## src/rtl/shiftreg_pkg.sv

```systemverilog
// Shared definitions for the shift-register slice: FSM state codes and the
// on-chip register length used by both the transmit and the readback blocks.
package shiftreg_pkg;

    localparam int SR_WIDTH = 170;

    localparam logic [1:0] IDLE  = 2'd0;
    localparam logic [1:0] SHIFT = 2'd1;
    localparam logic [1:0] LOAD  = 2'd2;
    localparam logic [1:0] DONE  = 2'd3;

endpackage

```

## src/rtl/sr_clk_gen.sv

```systemverilog
// Phase counter for the serial shift clock: DIV cycles low, then DIV cycles high
// per bit; flags the last high cycle. Held cleared while enable is low.
module sr_clk_gen #(
    parameter int DIV = 2
) (
    input  logic clk,
    input  logic rst,
    input  logic enable,
    output logic phase,
    output logic bit_end
);

    localparam int CW = $clog2(DIV) + 1;
    localparam logic [CW-1:0] LOW_LAST  = CW'(DIV - 1);
    localparam logic [CW-1:0] HIGH_LAST = CW'(2 * DIV - 1);

    logic [CW-1:0] cnt_r;
    logic          phase_r;

    // Divider count and registered clk_sr level
    always_ff @(posedge clk or negedge rst) begin
        if (!rst) begin
            cnt_r   <= {CW{1'b0}};
            phase_r <= 1'b0;
        end else if (!enable) begin
            cnt_r   <= {CW{1'b0}};
            phase_r <= 1'b0;
        end else if (cnt_r == HIGH_LAST) begin
            cnt_r   <= {CW{1'b0}};
            phase_r <= 1'b0;
        end else begin
            cnt_r <= cnt_r + CW'(1);
            if (cnt_r == LOW_LAST) begin
                phase_r <= 1'b1;
            end
        end
    end

    assign phase   = phase_r;
    assign bit_end = enable & (cnt_r == HIGH_LAST);

endmodule

```

## src/rtl/shiftreg_tx.sv

```systemverilog
// Serial transmitter loading one WIDTH-bit word into the test chip's shift register.
// Define SHIFTREG_TX_LSB_FIRST_EN to send sh[0] first (default is MSB first).
module shiftreg_tx
    import shiftreg_pkg::*;
#(
    parameter int WIDTH    = SR_WIDTH,
    parameter int DIV      = 2,
    parameter int LOAD_CYC = 2
) (
    input  logic             clk,
    input  logic             rst,
    input  logic             start,
    input  logic [WIDTH-1:0] din,
    output logic             din_sr,
    output logic             clk_sr,
    output logic             load_sr,
    output logic             busy,
    output logic             done
);

    localparam int BCW = $clog2(WIDTH + 1);
    localparam int LCW = $clog2(LOAD_CYC + 1);

    logic [1:0]       state_r;
    logic [WIDTH-1:0] sh_r;
    logic [BCW-1:0]   bit_cnt_r;
    logic [LCW-1:0]   load_cnt_r;
    logic             din_sr_r;
    logic             load_sr_r;
    logic             busy_r;
    logic             done_r;
    logic             armed_r;
    logic             shift_en_s;
    logic             phase_s;
    logic             bit_end_s;
    logic [WIDTH-1:0] sh_next_s;

    function automatic logic tx_bit(input logic [WIDTH-1:0] w);
`ifdef SHIFTREG_TX_LSB_FIRST_EN
        return w[0];
`else
        return w[WIDTH-1];
`endif
    endfunction

    // Shadow word after one shift, with zero fill on the far end
    always_comb begin
`ifdef SHIFTREG_TX_LSB_FIRST_EN
        sh_next_s = {1'b0, sh_r[WIDTH-1:1]};
`else
        sh_next_s = {sh_r[WIDTH-2:0], 1'b0};
`endif
    end

    assign shift_en_s = (state_r == SHIFT);

    sr_clk_gen #(.DIV(DIV)) u_clk_gen (
        .clk     (clk),
        .rst     (rst),
        .enable  (shift_en_s),
        .phase   (phase_s),
        .bit_end (bit_end_s)
    );

    // Transfer FSM; armed_r blocks a start coinciding with reset release
    always_ff @(posedge clk or negedge rst) begin
        if (!rst) begin
            state_r    <= IDLE;
            sh_r       <= {WIDTH{1'b0}};
            bit_cnt_r  <= {BCW{1'b0}};
            load_cnt_r <= {LCW{1'b0}};
            din_sr_r   <= 1'b0;
            load_sr_r  <= 1'b0;
            busy_r     <= 1'b0;
            done_r     <= 1'b0;
            armed_r    <= 1'b0;
        end else begin
            armed_r <= 1'b1;
            case (state_r)
                IDLE: begin
                    done_r <= 1'b0;
                    if (start && armed_r) begin
                        sh_r      <= din;
                        bit_cnt_r <= BCW'(WIDTH);
                        din_sr_r  <= tx_bit(din);
                        busy_r    <= 1'b1;
                        state_r   <= SHIFT;
                    end
                end
                SHIFT: begin
                    if (bit_end_s) begin
                        sh_r      <= sh_next_s;
                        bit_cnt_r <= bit_cnt_r - BCW'(1);
                        if (bit_cnt_r == BCW'(1)) begin
                            din_sr_r   <= 1'b0;
                            load_sr_r  <= 1'b1;
                            load_cnt_r <= {LCW{1'b0}};
                            state_r    <= LOAD;
                        end else begin
                            din_sr_r <= tx_bit(sh_next_s);
                        end
                    end
                end
                LOAD: begin
                    if (load_cnt_r == LCW'(LOAD_CYC - 1)) begin
                        load_sr_r <= 1'b0;
                        busy_r    <= 1'b0;
                        done_r    <= 1'b1;
                        state_r   <= DONE;
                    end else begin
                        load_cnt_r <= load_cnt_r + LCW'(1);
                    end
                end
                DONE: begin
                    done_r  <= 1'b0;
                    state_r <= IDLE;
                end
                default: begin
                    din_sr_r  <= 1'b0;
                    load_sr_r <= 1'b0;
                    busy_r    <= 1'b0;
                    done_r    <= 1'b0;
                    state_r   <= IDLE;
                end
            endcase
        end
    end

    assign din_sr  = din_sr_r;
    assign clk_sr  = phase_s;
    assign load_sr = load_sr_r;
    assign busy    = busy_r;
    assign done    = done_r;

endmodule

```

## config.mk

```make
export PLATFORM = asap7
export DESIGN_NAME = shiftreg_tx
export DESIGN_NICKNAME = d
export VERILOG_FILES = /design/src/rtl/shiftreg_pkg.sv /design/src/rtl/sr_clk_gen.sv /design/src/rtl/shiftreg_tx.sv
export SDC_FILE = /design/constraint.sdc
export NUM_CORES = 1
export LEC_CHECK = 0
export ABC_AREA = 1
export BUFFER_PORTS_ARGS = -buffer_cell BUFx2_ASAP7_75t_R
export CORE_ASPECT_RATIO = 2
export CORE_UTILIZATION = 60
export CORNER = BC
export DETAILED_ROUTE_END_ITERATION = 6
export PLACE_DENSITY = 0.8
export SKIP_LAST_GASP = 1
export SLEW_MARGIN = 5
export SYNTH_ARGS = -nofsm -noshare
export SYNTH_HDL_FRONTEND = slang
export SYNTH_HIERARCHICAL = 1
export SYNTH_MINIMUM_KEEP_SIZE = 0
export SYNTH_SLANG_ARGS = --single-unit
```

## constraint.sdc

```tcl
# times in ps, capacitances in fF
create_clock -name clk -period 840 [get_ports clk]
set_input_delay 42 -clock clk [delete_from_list [all_inputs] [get_ports clk]]
set_output_delay 42 -clock clk [all_outputs]
set_load 1 [all_outputs]
```

## asap7_excerpts/config.mk

```make
# Some lines of asap7/config.mk
# The design's config.mk overrides what is set with ?=.
export DONT_USE_CELLS          = *x1p*_ASAP7* *xp*_ASAP7*
export DONT_USE_CELLS          += SDF* ICG*
export PLACE_DENSITY ?= 0.60
export MIN_ROUTING_LAYER       ?= M2
export MIN_CLK_ROUTING_LAYER   ?= M4
export MAX_ROUTING_LAYER       ?= M7
```

## asap7_excerpts/tech.lef

```lef
# Some lines of asap7/lef/asap7_tech_1x_201209.lef
LAYER M1
  TYPE ROUTING ;
  DIRECTION VERTICAL ;
  PITCH 0.036 ;
  WIDTH 0.018 ;
END M1
LAYER M2
  TYPE ROUTING ;
  DIRECTION HORIZONTAL ;
  WIDTH 0.018 ;
  PITCH 0.045 0.036 ;
END M2
LAYER M3
  TYPE ROUTING ;
  DIRECTION VERTICAL ;
  PITCH 0.036 ;
  WIDTH 0.018 ;
END M3
LAYER M4
  TYPE ROUTING ;
  DIRECTION HORIZONTAL ;
  PITCH 0.048 ;
  WIDTH 0.024 ;
END M4
LAYER M5
  TYPE ROUTING ;
  DIRECTION VERTICAL ;
  PITCH 0.048 ;
  WIDTH 0.024 ;
END M5
LAYER M6
  TYPE ROUTING ;
  DIRECTION HORIZONTAL ;
  PITCH 0.064 ;
  WIDTH 0.032 ;
END M6
LAYER M7
  TYPE ROUTING ;
  DIRECTION VERTICAL ;
  PITCH 0.064 ;
  WIDTH 0.032 ;
  TYPE ROUTING ;
  DIRECTION VERTICAL ;
END M7
# Some lines of asap7/lef/asap7sc7p5t_28_R_1x_220121a.lef
SITE asap7sc7p5t
  CLASS CORE ;
  SIZE 0.054 BY 0.270 ;
END asap7sc7p5t
```

## asap7_excerpts/setRC.tcl

```tcl
# Some lines of asap7/setRC.tcl
# Resistance in kohm and capacitance in fF, per um of wire. Final timing uses extracted values instead.
set_layer_rc -layer M2 -resistance 4.62311E-02 -capacitance 1.84542E-01
set_layer_rc -layer M3 -resistance 3.63251E-02 -capacitance 1.53955E-01
set_layer_rc -layer M4 -resistance 2.03083E-02 -capacitance 1.89434E-01
set_layer_rc -layer M5 -resistance 1.93005E-02 -capacitance 1.71593E-01
set_layer_rc -layer M6 -resistance 1.18619E-02 -capacitance 1.76146E-01
set_layer_rc -layer M7 -resistance 1.25311E-02 -capacitance 1.47030E-01
set_wire_rc -signal -resistance 3.23151E-02 -capacitance 1.73323E-01
set_wire_rc -clock -resistance 5.13971E-02 -capacitance 1.44549E-01
```

## asap7_excerpts/cells.lib

```liberty
/* An excerpt, not the whole library; the values are those that the flow read. Cells: for some kinds
   of gate, the type with the most instances after synthesis of run 1. It also covers part of the
   worst setup path after layout of run 1. Some of that path's arcs have their delay table, with
   only the index points near the path's slews and loads. Units and nominal conditions, the same in
   each file, are given once. Other cells, attributes and tables are omitted. */
/* asap7/lib/NLDM/asap7sc7p5t_AO_RVT_FF_nldm_211120.lib.gz */
library (asap7sc7p5t_AO_RVT_FF_nldm_211120) {
  delay_model : table_lookup;
  capacitive_load_unit (1,ff);
  leakage_power_unit : "1pW";
  time_unit : "1ps";
  voltage_unit : "1V";
  input_threshold_pct_fall : 50;
  input_threshold_pct_rise : 50;
  nom_temperature : 0;
  nom_voltage : 0.77;
  output_threshold_pct_fall : 50;
  output_threshold_pct_rise : 50;
  slew_lower_threshold_pct_fall : 10;
  slew_lower_threshold_pct_rise : 10;
  slew_upper_threshold_pct_fall : 90;
  slew_upper_threshold_pct_rise : 90;
  operating_conditions (PVT_0P77V_0C) {
    process : 1;
    temperature : 0;
    voltage : 0.77;
  }
  cell (AO21x1_ASAP7_75t_R) {
    area : 0.08748;
    leakage_power () {
      value : 82.0151;
    }
    pin (Y) {
      direction : output;
      function : "(A1 * A2) + (B)";
    }
    pin (A1) {
      direction : input;
      capacitance : 0.620008;
      rise_capacitance : 0.620008;
      fall_capacitance : 0.611597;
    }
    pin (A2) {
      direction : input;
      capacitance : 0.634173;
      rise_capacitance : 0.634173;
      fall_capacitance : 0.634001;
    }
    pin (B) {
      direction : input;
      capacitance : 0.634463;
      rise_capacitance : 0.626818;
      fall_capacitance : 0.634463;
    }
  }
}
/* asap7/lib/NLDM/asap7sc7p5t_INVBUF_RVT_FF_nldm_220122.lib.gz */
library (asap7sc7p5t_INVBUF_RVT_FF_nldm_211120) {
  lu_table_template (delay_template_7x7_x1) {
    variable_1 : input_net_transition;
    variable_2 : total_output_net_capacitance;
  }
  cell (INVx1_ASAP7_75t_R) {
    area : 0.04374;
    pin (Y) {
      direction : output;
      function : "!A";
      timing () {
        related_pin : "A";
        timing_sense : negative_unate;
        timing_type : combinational;
        cell_rise (delay_template_7x7_x1) {
          index_1 ("20, 40");
          index_2 ("1.44, 2.88, 5.76");
          values ( \
            "11.5546, 16.0743, 23.6779", \
            "15.3862, 21.4407, 30.6086" \
          );
        }
      }
    }
    pin (A) {
      direction : input;
      capacitance : 0.683716;
      rise_capacitance : 0.683678;
      fall_capacitance : 0.683716;
    }
  }
}
/* asap7/lib/NLDM/asap7sc7p5t_OA_RVT_FF_nldm_211120.lib.gz */
library (asap7sc7p5t_OA_RVT_FF_nldm_211120) {
  lu_table_template (delay_template_7x7_x1) {
    variable_1 : input_net_transition;
    variable_2 : total_output_net_capacitance;
  }
  cell (OAI21x1_ASAP7_75t_R) {
    area : 0.11664;
    pin (Y) {
      direction : output;
      function : "(!A1 * !A2) + (!B)";
      timing () {
        related_pin : "A1";
        timing_sense : negative_unate;
        timing_type : combinational;
        cell_fall (delay_template_7x7_x1) {
          index_1 ("40, 80, 160");
          index_2 ("0.72, 1.44, 2.88");
          values ( \
            "8.97011, 11.4134, 15.4485", \
            "10.5055, 13.7112, 18.9404", \
            "11.6569, 15.9235, 22.8045" \
          );
        }
      }
    }
    pin (A1) {
      direction : input;
      capacitance : 1.23921;
      rise_capacitance : 1.23921;
      fall_capacitance : 1.22492;
    }
    pin (A2) {
      direction : input;
      capacitance : 1.07892;
      rise_capacitance : 1.07761;
      fall_capacitance : 1.07892;
    }
    pin (B) {
      direction : input;
      capacitance : 1.37889;
      rise_capacitance : 1.37827;
      fall_capacitance : 1.37889;
    }
  }
}
/* asap7/lib/NLDM/asap7sc7p5t_SIMPLE_RVT_FF_nldm_211120.lib.gz */
library (asap7sc7p5t_SIMPLE_RVT_FF_nldm_250407) {
  lu_table_template (delay_template_7x7) {
    variable_1 : input_net_transition;
    variable_2 : total_output_net_capacitance;
  }
  cell (AND2x2_ASAP7_75t_R) {
    area : 0.08748;
    pin (Y) {
      direction : output;
      function : "(A * B)";
      timing () {
        related_pin : "B";
        timing_sense : positive_unate;
        timing_type : combinational;
        cell_fall (delay_template_7x7) {
          index_1 ("80, 160, 320");
          index_2 ("1.44, 2.88");
          values ( \
            "30.38, 32.9329", \
            "40.1348, 43.0062", \
            "54.5025, 57.6843" \
          );
        }
      }
    }
    pin (A) {
      direction : input;
      capacitance : 0.565527;
      rise_capacitance : 0.565527;
      fall_capacitance : 0.554236;
    }
    pin (B) {
      direction : input;
      capacitance : 0.577011;
      rise_capacitance : 0.576139;
      fall_capacitance : 0.577011;
    }
  }
  cell (NAND2x2_ASAP7_75t_R) {
    area : 0.1458;
    pin (Y) {
      direction : output;
      function : "(!A) + (!B)";
      timing () {
        related_pin : "A";
        timing_sense : negative_unate;
        timing_type : combinational;
        cell_rise (delay_template_7x7) {
          index_1 ("40, 80, 160");
          index_2 ("46.08, 92.16");
          values ( \
            "79.4439, 140.475", \
            "93.5507, 154.657", \
            "121.485, 183.076" \
          );
        }
      }
    }
    pin (A) {
      direction : input;
      capacitance : 2.09909;
      rise_capacitance : 2.09909;
      fall_capacitance : 2.03619;
    }
    pin (B) {
      direction : input;
      capacitance : 2.22176;
      rise_capacitance : 2.21795;
      fall_capacitance : 2.22176;
    }
  }
  cell (NOR2x1_ASAP7_75t_R) {
    area : 0.08748;
    cell_leakage_power : 45.8729;
    leakage_power () {
      value : 45.8729;
    }
    pin (Y) {
      direction : output;
      function : "(!A * !B)";
    }
    pin (A) {
      direction : input;
      capacitance : 1.08944;
      rise_capacitance : 1.05275;
      fall_capacitance : 1.08944;
    }
    pin (B) {
      direction : input;
      capacitance : 1.10419;
      rise_capacitance : 1.10419;
      fall_capacitance : 1.10223;
    }
  }
  cell (NOR2x2_ASAP7_75t_R) {
    area : 0.1458;
    pin (Y) {
      direction : output;
      function : "(!A * !B)";
      timing () {
        related_pin : "A";
        timing_sense : negative_unate;
        timing_type : combinational;
        cell_rise (delay_template_7x7) {
          index_1 ("10, 20");
          index_2 ("2.88, 5.76, 11.52");
          values ( \
            "10.0268, 13.8147, 21.2859", \
            "11.9701, 16.1739, 23.7155" \
          );
        }
      }
    }
    pin (A) {
      direction : input;
      capacitance : 2.10831;
      rise_capacitance : 2.03878;
      fall_capacitance : 2.10831;
    }
    pin (B) {
      direction : input;
      capacitance : 2.22658;
      rise_capacitance : 2.22658;
      fall_capacitance : 2.22236;
    }
  }
}
/* asap7/lib/NLDM/asap7sc7p5t_SEQ_RVT_FF_nldm_220123.lib */
library (asap7sc7p5t_SEQ_RVT_FF_nldm_220123) {
  lu_table_template (delay_template_7x7) {
    variable_1 : input_net_transition;
    variable_2 : total_output_net_capacitance;
  }
  cell (DFFASRHQNx1_ASAP7_75t_R) {
    area : 0.37908;
    leakage_power () {
      value : 190.671;
    }
    pin (QN) {
      direction : output;
      function : "IQN";
      timing () {
        related_pin : "CLK";
        timing_sense : non_unate;
        timing_type : rising_edge;
        cell_fall (delay_template_7x7) {
          index_1 ("10, 20");
          index_2 ("2.88, 5.76");
          values ( \
            "48.2945, 57.9249", \
            "51.0991, 60.73" \
          );
        }
      }
    }
    pin (CLK) {
      direction : input;
      capacitance : 0.503152;
      rise_capacitance : 0.503152;
      fall_capacitance : 0.502958;
    }
    pin (D) {
      direction : input;
      capacitance : 0.623429;
      rise_capacitance : 0.623429;
      fall_capacitance : 0.620511;
    }
    pin (RESETN) {
      direction : input;
      capacitance : 0.802909;
      rise_capacitance : 0.802909;
      fall_capacitance : 0.800303;
    }
    pin (SETN) {
      direction : input;
      capacitance : 1.16446;
      rise_capacitance : 1.16211;
      fall_capacitance : 1.16446;
    }
    ff (IQN,IQNN) {
      clear : "!SETN";
      clocked_on : "CLK";
      next_state : "!D";
      preset : "!RESETN";
    }
  }
}
```

# Cells and area after synthesis of run 1, for the excerpt's cell types
[synth_cell_usage]
columns = ["cell_type", "count", "area_um2"]
rows = [
  ["AO21x1", 340, 29.743],
  ["DFFASRHQNx1", 189, 71.646],
  ["NOR2x1", 182, 15.921],
  ["OAI21x1", 178, 20.762],
  ["INVx1", 20, 0.875],
  ["AND2x2", 11, 0.962],
  ["NAND2x2", 1, 0.146],
  ["NOR2x2", 1, 0.146],
  ["types not in the excerpt (18)", 147, 14.595],
  ["total", 1069, 154.796],
]

# Worst setup path after layout of run 1, arc by arc
# Loads are pin plus wire capacitance. Wire resistance can move a delay away from a plain table lookup.
[layout_launch]
path_kind = "register to register"
launch_clk_at_ps = 59.8
[layout_arcs]
columns = ["cell_type", "pins", "edge_in_out", "input_wire_delay_ps", "input_slew_ps", "fanout", "output_load_fF", "cell_delay_ps"]
rows = [
  ["DFFASRHQNx1", "CLK -> QN", "rise -> fall", 0.0, 10.5, 3, 4.00, 52.0],
  ["INVx1", "A -> Y", "fall -> rise", 0.3, 33.6, 3, 5.68, 27.9],
  ["NOR2x2", "B -> Y", "rise -> fall", 0.5, 40.5, 40, 41.31, 55.4],
  ["AND2x2", "B -> Y", "fall -> fall", 6.6, 127.4, 1, 2.19, 37.5],
  ["NOR2x2", "A -> Y", "fall -> rise", 0.2, 12.7, 3, 4.14, 12.2],
  ["INVx3", "A -> Y", "rise -> fall", 0.3, 23.9, 100, 81.26, 46.7],
  ["NAND2x2", "A -> Y", "fall -> rise", 6.0, 159.2, 54, 70.76, 136.0],
  ["BUFx6f", "A -> Y", "rise -> rise", 40.2, 282.8, 45, 62.76, 45.3],
  ["OAI21x1", "A1 -> Y", "rise -> fall", 38.3, 136.0, 1, 0.74, 11.4],
]
[layout_path_end]
arrival_time_ps = 576.7
t_required_ps = 890.1
path_slack_ps = 313.4

==> results of run 1 <==
[cells by family (layout without fill, tap and decap cells)]
logic type             count (synthesis)  count (layout)  share of synthesized area
XOR/XNOR                               1               1                    0.00104
other                                  2             190                   0.000565
AO/OA/AOI/OAI                        532             532                      0.337
AND/OR/NAND/NOR                      228             228                      0.131
flip-flops                           189             189                      0.463
buffers and inverters                117             244                     0.0676
[stage by stage]
stage	instances	cell area [um^2]	util	total power, mW
floorplan	1257	163	-	0.317
global placement	1516	173	0.683	0.348
detailed placement	1516	173	0.683	0.348
CTS	1550	181	0.714	0.729
global route	1550	181	0.714	0.743
finish	1550	181	0.714	0.728
[cells in the final DEF (no fill, tap or decap), types with 3 or more instances in the layout]
master       count
INVx1           20
BUFx12           5
BUFx2          182
NOR2x2           3
DFFASRHQNx1    189
AOI21x1         11
BUFx8            5
BUFx6f           6
AO21x1         340
NAND2x1         25
AND2x2          11
INVx3            4
TIEHIx1        190
OAI21x1        178
BUFx16f         16
NOR2x1         180
BUFx3            4
[registers in the layout, summed over array words and instances (netlist names)]
register / flops
armed_r: 1
bit_cnt_r: 8
busy: 1
din_sr: 1
done: 1
load_cnt_r: 2
load_sr: 1
sh_r: 169
state_r: 2
u_clk_gen/cnt_r: 2
u_clk_gen/phase: 1
[how the worst max path moves through the flow]
stage               slack, ps  cells past startpoint                    from                       end
floorplan                 561                     13  state_r[1]$_DFFE_PN0P_  bit_cnt_r[1]$_DFFE_PN0P_
global placement          330                     10  state_r[1]$_DFFE_PN0P_  bit_cnt_r[1]$_DFFE_PN0P_
detailed placement        325                     10  state_r[1]$_DFFE_PN0P_  bit_cnt_r[1]$_DFFE_PN0P_
CTS                       320                     10  state_r[1]$_DFFE_PN0P_  bit_cnt_r[1]$_DFFE_PN0P_
global route              286                     10  state_r[1]$_DFFE_PN0P_  bit_cnt_r[1]$_DFFE_PN0P_
finish                    313                      8  state_r[1]$_DFFE_PN0P_      sh_r[59]$_DFFE_PN0P_
[synth_stat cells, types with 2 or more instances]
master       count
INVx2            2
BUFx3            6
OA21x2           2
NOR2x1         182
BUFx6f           2
AO21x1         340
INVx1           20
DFFASRHQNx1    189
BUFx2           73
TIEHIx1          2
OAI21x1        178
OR4x1            2
AND2x2          11
NAND3x1          2
AOI21x1         11
BUFx12f         12
NAND2x1         26
[where the power goes]
part           internal [mW]  leakage (nW)  switching [mW]  total, mW
sequential             0.276          23.8       0.0000273      0.276
combinational         0.0322          69.4          0.0349     0.0672
clock                  0.249          7.39           0.135      0.384
total                  0.558           101           0.170      0.728
[cell type report]
cell class,instances,area [um^2],share of cell area
clock inverter,2,0.146,0.000807
inverter,23,1.08,0.00598
timing repair buffer,189,14.3,0.0792
multi-input combinational,761,72.8,0.403
sequential,189,71.6,0.397
tie,190,8.31,0.0460
clock buffer,30,7.46,0.0413
tap,166,4.84,0.0268
[metal layers]
layer / track usage / share of wire
M2: 0.267 / 0.36
M3: 0.219 / 0.51
M4: 0.0253 / 0.091
M5: 0.0415 / 0.038
M6: 0 / 0
M7: 0 / 0
[repair_timing]
item | in CTS | in global routing
hold endpoints to repair | 2 | 0
hold buffers | 2 | 0
setup endpoints to repair | 0 | 0
==> impl_metrics.csv, run 1 <==
group,metric,value,unit
clock_network,cts_setup_buffers,0,
timing,max_slew_margin,0.0475,
floorplan,die-height,24.7,um
synthesis,synth-seq-cells,189,
critical_path,path_cells,"INVx1 -> NOR2x2 -> AND2x2 -> NOR2x2 -> INVx3 -> NAND2x2 -> BUFx6f -> OAI21x1",
drt,dr_wl_m3,1.51,mm
clock_network,clkTransAtPathRegs,11,ps
clock_network,cts_sinks,189,
job,maxCapViolations,0,
floorplan,die_x,13.4,um
timing,period_minus_slack,527,ps
floorplan,rows,83,
timing,fin_setup_tns,0,ps
floorplan,core_area,253,um^2
clock_network,tritoncts,"built",
synthesis,syn_area,155,um^2
synthesis,synth_area_leaders,"DFFASRHQNx1, AO21x1, OAI21x1",
final_layout,area.growth.synth_to_final,16.6,%
critical_path,endpoint_kind,"flip-flop",
timing,fin_crit_sh,0.627,
drt,first_pass_iters,3,
critical_path,cp_common_cell,"NOR2x2",
global_route,grt_overflow_total,0,
synthesis,syn_inst,1069,
critical_path,startpoint_type,"flip-flop",
timing,hold_violations,0,
global_route,gr-usage-all-layers,0.112,
timing,setup-violations-final,0,
synthesis,yosysTopAreaCellShare,0.463,
critical_path,reg2reg_depth,8,
final_layout,fin_nets,1544,
floorplan,io_pins,178,
critical_path,required,890,ps
drt,ant_nets,0,
power,ir_drop,4.78,mV
clock_network,cts_inserted_buffers,17,
final_layout,n_antenna_cell,0,
timing,fin_hold_ws,0.384,ps
synthesis,yosys.area.top_type,"DFFASRHQNx1",
synthesis,ys.flop_type,"DFFASRHQNx1",
final_layout,drive_gt1_frac,0.176,
timing,worst_pin_slew,305,ps
critical_path,r2r-start,"state_r[1]$_DFFE_PN0P_",
drt,drt-total-wl,2.97,mm
synthesis,synth_cell_types,26,
drt,viasPerCell,6.92,
synthesis,ys_async_sr_fraction,1.00,
critical_path,critical_path.top_delay_family,"simple AND/OR/NAND/NOR gates",
placed_design,hpwl,1.97,mm
drt,route.detailed.drc,0,
timing,drv_slew,0,
clock_network,cts-root-buf,"BUFx8",
critical_path,crit_slowest_cell,"NAND2x2",
clock_network,h-tree-depth,4,
placed_design,pre_cts_slack,325,ps
global_route,grt_pass1_wl,4.89,mm
synthesis,syn_area_per_cell,0.145,um^2
floorplan,initial_utilization,0.612,
power,p_per_area,4030,nW/um^2
floorplan,die_area,330,um^2
drt,wl_m2,1.07,mm
placed_design,port_buffers,177,
timing,clock_skew,5.22,ps
drt,route.m4.wl,270,um
critical_path,worst-path-buf-inv,3,
critical_path,crit_fanout,100,
global_route,grt_pass1_vias,10100,
drt,vias,10700,
min_path,min_path_type,"in -> async",
drt,wl_per_cell,1.91,um
timing,grt_setup_unrepaired,"false",
clock_network,clkLatencyLatePin,60,ps
critical_path,reg2reg_slack,313,ps
final_layout,fillCellCount,1359,
critical_path,critPathArrivalTime,577,ps
timing,setup_ws,313,ps
synthesis,ys_seq_area_frac,0.463,
timing,fmax,1900,MHz
outcome,status,"finished clean",
critical_path,rr_endpoint,"sh_r[59]$_DFFE_PN0P_",
drt,initialDrtViolationCount,399,
critical_path,critical-path-max-stage-delay,136,ps
placed_design,place_congestion,0.529,
power,p_leak,101,nW
global_route,grt_max_degree,167,
synthesis,ys_warn_count,33,
clock_network,cts_resized,0,
clock_network,clockBufferDepth,2,
critical_path,crit_type,"reg -> reg",
No activity file was read; power rests on OpenSTA's default activity.
==> run 2: changes to the inputs <==
- CORE_UTILIZATION: 60 -> 58
- PLACE_DENSITY: 0.8 -> 0.78
- clock period: 840 -> 490 ps (I/O delays scaled with it)
==> run 2 against run 1 <==
Net effect: the flow now finishes with violations (negative setup slack); worst setup slack got worse by 340 ps; sequential share of layout area decreased by 4.3 points; count of clock-buffer cells in the layout decreased by 3; cell area increased by 12%; clock skew increased by 2.2 ps; die area increased by 3.0%; largest power group unchanged.
==> impl_metrics.csv, run 2 (synthesis gave the netlist of run 1 again) <==
group,metric,value,unit
drt,initialDrtViolationCount,339,
final_layout,fin_nets,1835,
drt,first_pass_iters,4,
critical_path,cp_common_cell,"BUFx24",
floorplan,io_pins,178,
critical_path,critical-path-max-stage-delay,67,ps
timing,clock_skew,7.42,ps
clock_network,cts_sinks,189,
placed_design,place_congestion,0.546,
final_layout,final_cell_mix,"BUFx2, AO21x1, TIEHIx1, DFFASRHQNx1, NOR2x1",
critical_path,reg2reg_slack,-23,ps
timing,fin_setup_tns,-312,ps
clock_network,cts_setup_buffers,0,
floorplan,die_x,13.6,um
timing,setup-violations-final,21,
critical_path,reg2reg_depth,7,
critical_path,rr_endpoint,"sh_r[81]$_DFFE_PN0P_",
global_route,gr-usage-all-layers,0.128,
clock_network,cts-root-buf,"BUFx8",
final_layout,largest_reg_flops,169,
drt,route.detailed.drc,0,
floorplan,die-height,25.1,um
outcome,violations,"negative setup slack",
drt,vias,12500,
final_layout,area.growth.synth_to_final,30.6,%
drt,ant_nets,0,
critical_path,required,531,ps
global_route,grt_pass1_wl,5.69,mm
clock_network,clkLatencyLatePin,62,ps
timing,period_minus_slack,513,ps
outcome,status,"complete, but fails checks",
floorplan,die_area,340,um^2
min_path,min_path_type,"in -> reg",
clock_network,clockBufferDepth,2,
placed_design,hpwl,2.06,mm
final_layout,reg.largest.list,"sh_r x169, bit_cnt_r x8",
clock_network,clkTransAtPathRegs,11,ps
global_route,grt_overflow_total,0,
global_route,grt_pass1_vias,11800,
timing,grt_setup_unrepaired,"false",
clock_network,cts-hold-fix-buffers,277,
final_layout,n_antenna_cell,0,
critical_path,r2r-start,"state_r[1]$_DFFE_PN0P_",
final_layout,regMostFlops,"sh_r",
critical_path,path_cells,"INVx1 -> NOR2x2 -> BUFx24 -> BUFx24 -> BUFx3 -> AO21x1 -> OAI21x1",
timing,max_slew_margin,0.186,
placed_design,dpl_cell_area,174,um^2
critical_path,crit_slowest_cell,"BUFx3",
final_layout,fin_area,202,um^2
drt,wl_per_cell,1.90,um
timing,worst_pin_slew,261,ps
floorplan,rows,85,
critical_path,crit_fanout,155,
placed_design,port_buffers,177,
critical_path,critPathArrivalTime,554,ps
critical_path,startpoint_type,"flip-flop",
timing,hold_violations,0,
critical_path,cp-endpoint,"sh_r[81]$_DFFE_PN0P_",
final_layout,drive_gt1_frac,0.319,
clock_network,cts_inserted_buffers,17,
drt,drt-total-wl,3.50,mm
floorplan,core_area,264,um^2
floorplan,initial_utilization,0.586,
final_layout,fin_util,0.766,
job,maxCapViolations,0,
final_layout,layout.cells.most_common,"BUFx2",
timing,fmax,1950,MHz
timing,fin_crit_sh,1.05,
timing,setup_ws,-23.2,ps
clock_network,tritoncts,"built",
power,ir_drop,3.46,mV
power,p_leak,114,nW
power,p_per_area,6310,nW/um^2
drt,viasPerCell,6.77,
critical_path,setup.worst_path.start,"state_r[1]$_DFFE_PN0P_",
clock_network,cts_resized,0,
clock_network,h-tree-depth,4,
critical_path,crit_type,"reg -> reg",
timing,drv_slew,0,
global_route,grt_max_degree,286,
critical_path,endpoint_kind,"flip-flop",
run 2: critical path: cells and delay by family (launching register included):
kind                   cells  cell delay, ps
AND/OR/NAND/NOR            1              16
buffers and inverters      4             194
AO/OA/AOI/OAI              2              44
flip-flops                 1              52
run 2: worst min-delay path by stage:
stage               startpoint                     to  slack (ps)  cells past startpoint
floorplan                  rst      armed_r$_DFF_PN0_           8                      0
finish                din[110]  sh_r[110]$_DFFE_PN0P_           2                      5
detailed placement      din[0]    sh_r[0]$_DFFE_PN0P_          39                      2
global route          din[116]  sh_r[116]$_DFFE_PN0P_         0.2                      5
global placement        din[0]    sh_r[0]$_DFFE_PN0P_          38                      2
CTS                   din[151]  sh_r[151]$_DFFE_PN0P_        0.01                      5
run 2: area by class of cell:
type | count | area, um^2
multi-input combinational | 761 | 72.8
tie | 190 | 8.31
tap | 170 | 4.96
fill | 1222 | 61.7
inverter | 23 | 1.08
sequential | 189 | 71.6
timing repair buffer | 480 | 36.3
clock inverter | 3 | 0.248
clock buffer | 27 | 6.94
run 2: stage by stage:
step / worst slack, ps / hold WS (ps) / std cells / power, mW
after floorplan: 211 / 7.60 / 1257 / 0.544
after global placement: 148 / 38.3 / 1523 / 0.597
after detailed placement: 146 / 39.2 / 1523 / 0.597
after CTS: 135 / 0.0140 / 1830 / 1.27
after global routing: 44.3 / 0.202 / 1843 / 1.30
final: -23.2 / 1.78 / 1843 / 1.28
run 2: power breakdown:
| part | total (mW) | internal (mW) | switching, mW |
|---|---|---|---|
| logic | 0.168 | 0.0935 | 0.0749 |
| clock network | 0.635 | 0.402 | 0.233 |
| registers | 0.472 | 0.472 | 0.0000443 |
run 2: layer usage:
layer	global-route usage	routed length, um	vias up
M1	-	-	4634
M2	0.284	1130	6832
M3	0.268	1860	906
M4	0.0337	385	114
M5	0.0400	127	0
M6	0	0	0
M7	0	0	-
==> run 3: changes to the inputs <==
--- a/config.mk
+++ b/config.mk
@@ -8,9 +8,11 @@
 export ABC_AREA = 1
 export BUFFER_PORTS_ARGS = -buffer_cell BUFx2_ASAP7_75t_R
+export CELL_PAD_IN_SITES_DETAIL_PLACEMENT = 1
+export CELL_PAD_IN_SITES_GLOBAL_PLACEMENT = 1
 export CORE_ASPECT_RATIO = 2
-export CORE_UTILIZATION = 58
+export CORE_UTILIZATION = 47
 export CORNER = BC
 export DETAILED_ROUTE_END_ITERATION = 6
-export PLACE_DENSITY = 0.78
+export PLACE_DENSITY = 0.93
 export SKIP_LAST_GASP = 1
 export SLEW_MARGIN = 5
==> constraint.sdc (replaced) <==
# times in ps, capacitances in fF
create_clock -name clk -period 490 [get_ports clk]
set_input_delay 24.5 -clock clk [delete_from_list [all_inputs] [get_ports clk]]
set_output_delay 24.5 -clock clk [all_outputs]
set_load 10 [all_outputs]
==> run 3 against run 2 <==
Net effect: the flow now finishes without violations; cell area increased by 1.8%; combinational power rose by 6%; sequential share of layout area shrank 0.63 points.
==> impl_metrics.csv, run 3 (synthesis gave the netlist of run 1 again) <==
group,metric,value,unit
global_route,gr-usage-all-layers,0.134,
clock_network,clockBufferDepth,2,
clock_network,tritoncts,"built",
clock_network,cts_resized,0,
drt,first_pass_iters,4,
final_layout,largest_reg_flops,169,
global_route,grt_max_degree,168,
job,maxCapViolations,0,
final_layout,fin_nets,1865,
power,ir_drop,4.04,mV
clock_network,cts-root-buf,"BUFx8",
final_layout,seq_area,71.6,um^2
critical_path,required,533,ps
timing,grt_setup_unrepaired,"false",
floorplan,die-height,27.7,um
clock_network,cts-hold-fix-buffers,315,
global_route,grt_pass1_wl,7.07,mm
floorplan,die_area,410,um^2
final_layout,final_cell_mix,"BUFx2, AO21x1, TIEHIx1, DFFASRHQNx1, NOR2x1",
timing,setup-violations-final,0,
timing,clock_skew,5.55,ps
timing,fmax,2940,MHz
placed_design,hpwl,2.27,mm
final_layout,multi_input_area,72.8,um^2
critical_path,critPathArrivalTime,383,ps
critical_path,critical-path-max-stage-delay,56,ps
final_layout,fin_area,206,um^2
final_layout,area.growth.synth_to_final,33.0,%
global_route,grt_overflow_total,0,
floorplan,core_area,325,um^2
drt,drt-total-wl,4.57,mm
timing,fin_setup_tns,0,ps
placed_design,dpl_cell_area,174,um^2
drt,route.detailed.drc,0,
critical_path,startpoint_type,"flip-flop",
critical_path,path_cells,"INVx1 -> NOR2x2 -> AND2x2 -> NOR2x2 -> INVx3 -> BUFx6f -> BUFx16f -> AO21x1 -> OAI21x1",
final_layout,layout.cells.most_common,"BUFx2",
power,p_leak,116,nW
placed_design,port_buffers,177,
clock_network,clkTransAtPathRegs,13,ps
timing,worst_pin_slew,227,ps
outcome,status,"finished clean",
timing,drv_slew,0,
critical_path,worst-path-stages,9,
final_layout,n_antenna_cell,0,
final_layout,reg.largest.list,"sh_r x169, bit_cnt_r x8",
timing,setup_ws,150,ps
timing,fin_crit_sh,0.694,
critical_path,crit_slowest_cell,"DFFASRHQNx1",
drt,vias,13100,
placed_design,pre_cts_slack,184,ps
critical_path,endpoint_kind,"flip-flop",
power,total_power,1.28,mW
floorplan,rows,94,
clock_network,cts_inserted_buffers,17,
clock_network,h-tree-depth,4,
clock_network,cts_sinks,189,
final_layout,regMostFlops,"sh_r",
drt,initialDrtViolationCount,370,
drt,wl_per_cell,2.41,um
drt,viasPerCell,6.92,
final_layout,fillCellCount,2482,
critical_path,reg2reg_depth,9,
critical_path,worst-path-buf-inv,4,
timing,period_minus_slack,340,ps
critical_path,crit_type,"reg -> reg",
min_path,min_path_type,"in -> async",
final_layout,drive_gt1_frac,0.331,
drt,ant_nets,0,
timing,hold_violations,0,
clock_network,cts_setup_buffers,0,
floorplan,io_pins,178,
power,p_per_area,6210,nW/um^2
floorplan,die_x,14.8,um
timing,max_slew_margin,0.290,
critical_path,cp_common_cell,"NOR2x2",
placed_design,place_congestion,0.540,
global_route,grt_pass1_vias,12900,
floorplan,initial_utilization,0.477,
clock_network,clkLatencyLatePin,61,ps
critical_path,crit_fanout,86,
critical_path,critical_path.top_delay_family,"buffers and inverters",
-- run 3: cell count changes in the layout (fill, tap and decap cells not counted), moves of 2 or more --
cell          delta
BUFx2           +23
CKINVDCx6p67     +2
BUFx24           -2
CKINVDCx5p33     +3
BUFx16f          +3
BUFx12           -3
INVx5            +2
-- run 3: final timing paths --
check,from,slack (ps),endpoint
setup / recovery,state_r[1]$_DFFE_PN0P_,150,sh_r[145]$_DFFE_PN0P_
max in group asynchronous,rst,336,sh_r[135]$_DFFE_PN0P_
hold / removal,rst,1,sh_r[88]$_DFFE_PN0P_
hold reg to reg,load_cnt_r[1]$_DFFE_PN0P_,42,load_cnt_r[1]$_DFFE_PN0P_
min in group clk,din[4],2,sh_r[4]$_DFFE_PN0P_
setup reg to reg,state_r[1]$_DFFE_PN0P_,150,sh_r[145]$_DFFE_PN0P_
-- run 3: final cells by class --
cell class                      count  area share
Clock inverter                     12      0.0110
Sequential cell                   189       0.348
Tie cell                          190      0.0404
Clock buffer                       19      0.0280
Inverter                           23     0.00524
Tap cell                          188      0.0266
Timing Repair Buffer              510       0.187
Multi-Input combinational cell    761       0.353
-- run 3: where the power goes --
part           switching [mW]  leakage (nW)  internal [mW]
Combinational          0.0814          85.5         0.0970
Sequential          0.0000531          23.8          0.471
Clock                   0.271          6.80          0.358
Total                   0.352           116          0.926
-- run 3: per-layer routing --
layer,up-vias,routed length (um),global-route usage
M1,4695,-,-
M2,7345,1520,0.284
M3,938,2530,0.307
M4,106,388,0.0275
M5,0,130,0.0312
M6,0,0,0
M7,-,0,0
-- run 3: worst min-delay path, delay by kind of cell --
kind	cells	cell delay, ps
buffers and inverters	3	68
-- run 3: per-stage QoR --
| step | utilization | hold slack [ps] | std cells |
|---|---|---|---|
| 2_1_floorplan | - | 7.60 | 1257 |
| 3_3_place_gp | 0.535 | 39.1 | 1542 |
| 3_5_place_dp | 0.535 | 39.8 | 1542 |
| 4_1_cts | 0.631 | 0.0290 | 1888 |
| 5_1_grt | 0.634 | 0.694 | 1892 |
| 6_report | 0.634 | 1.37 | 1892 |
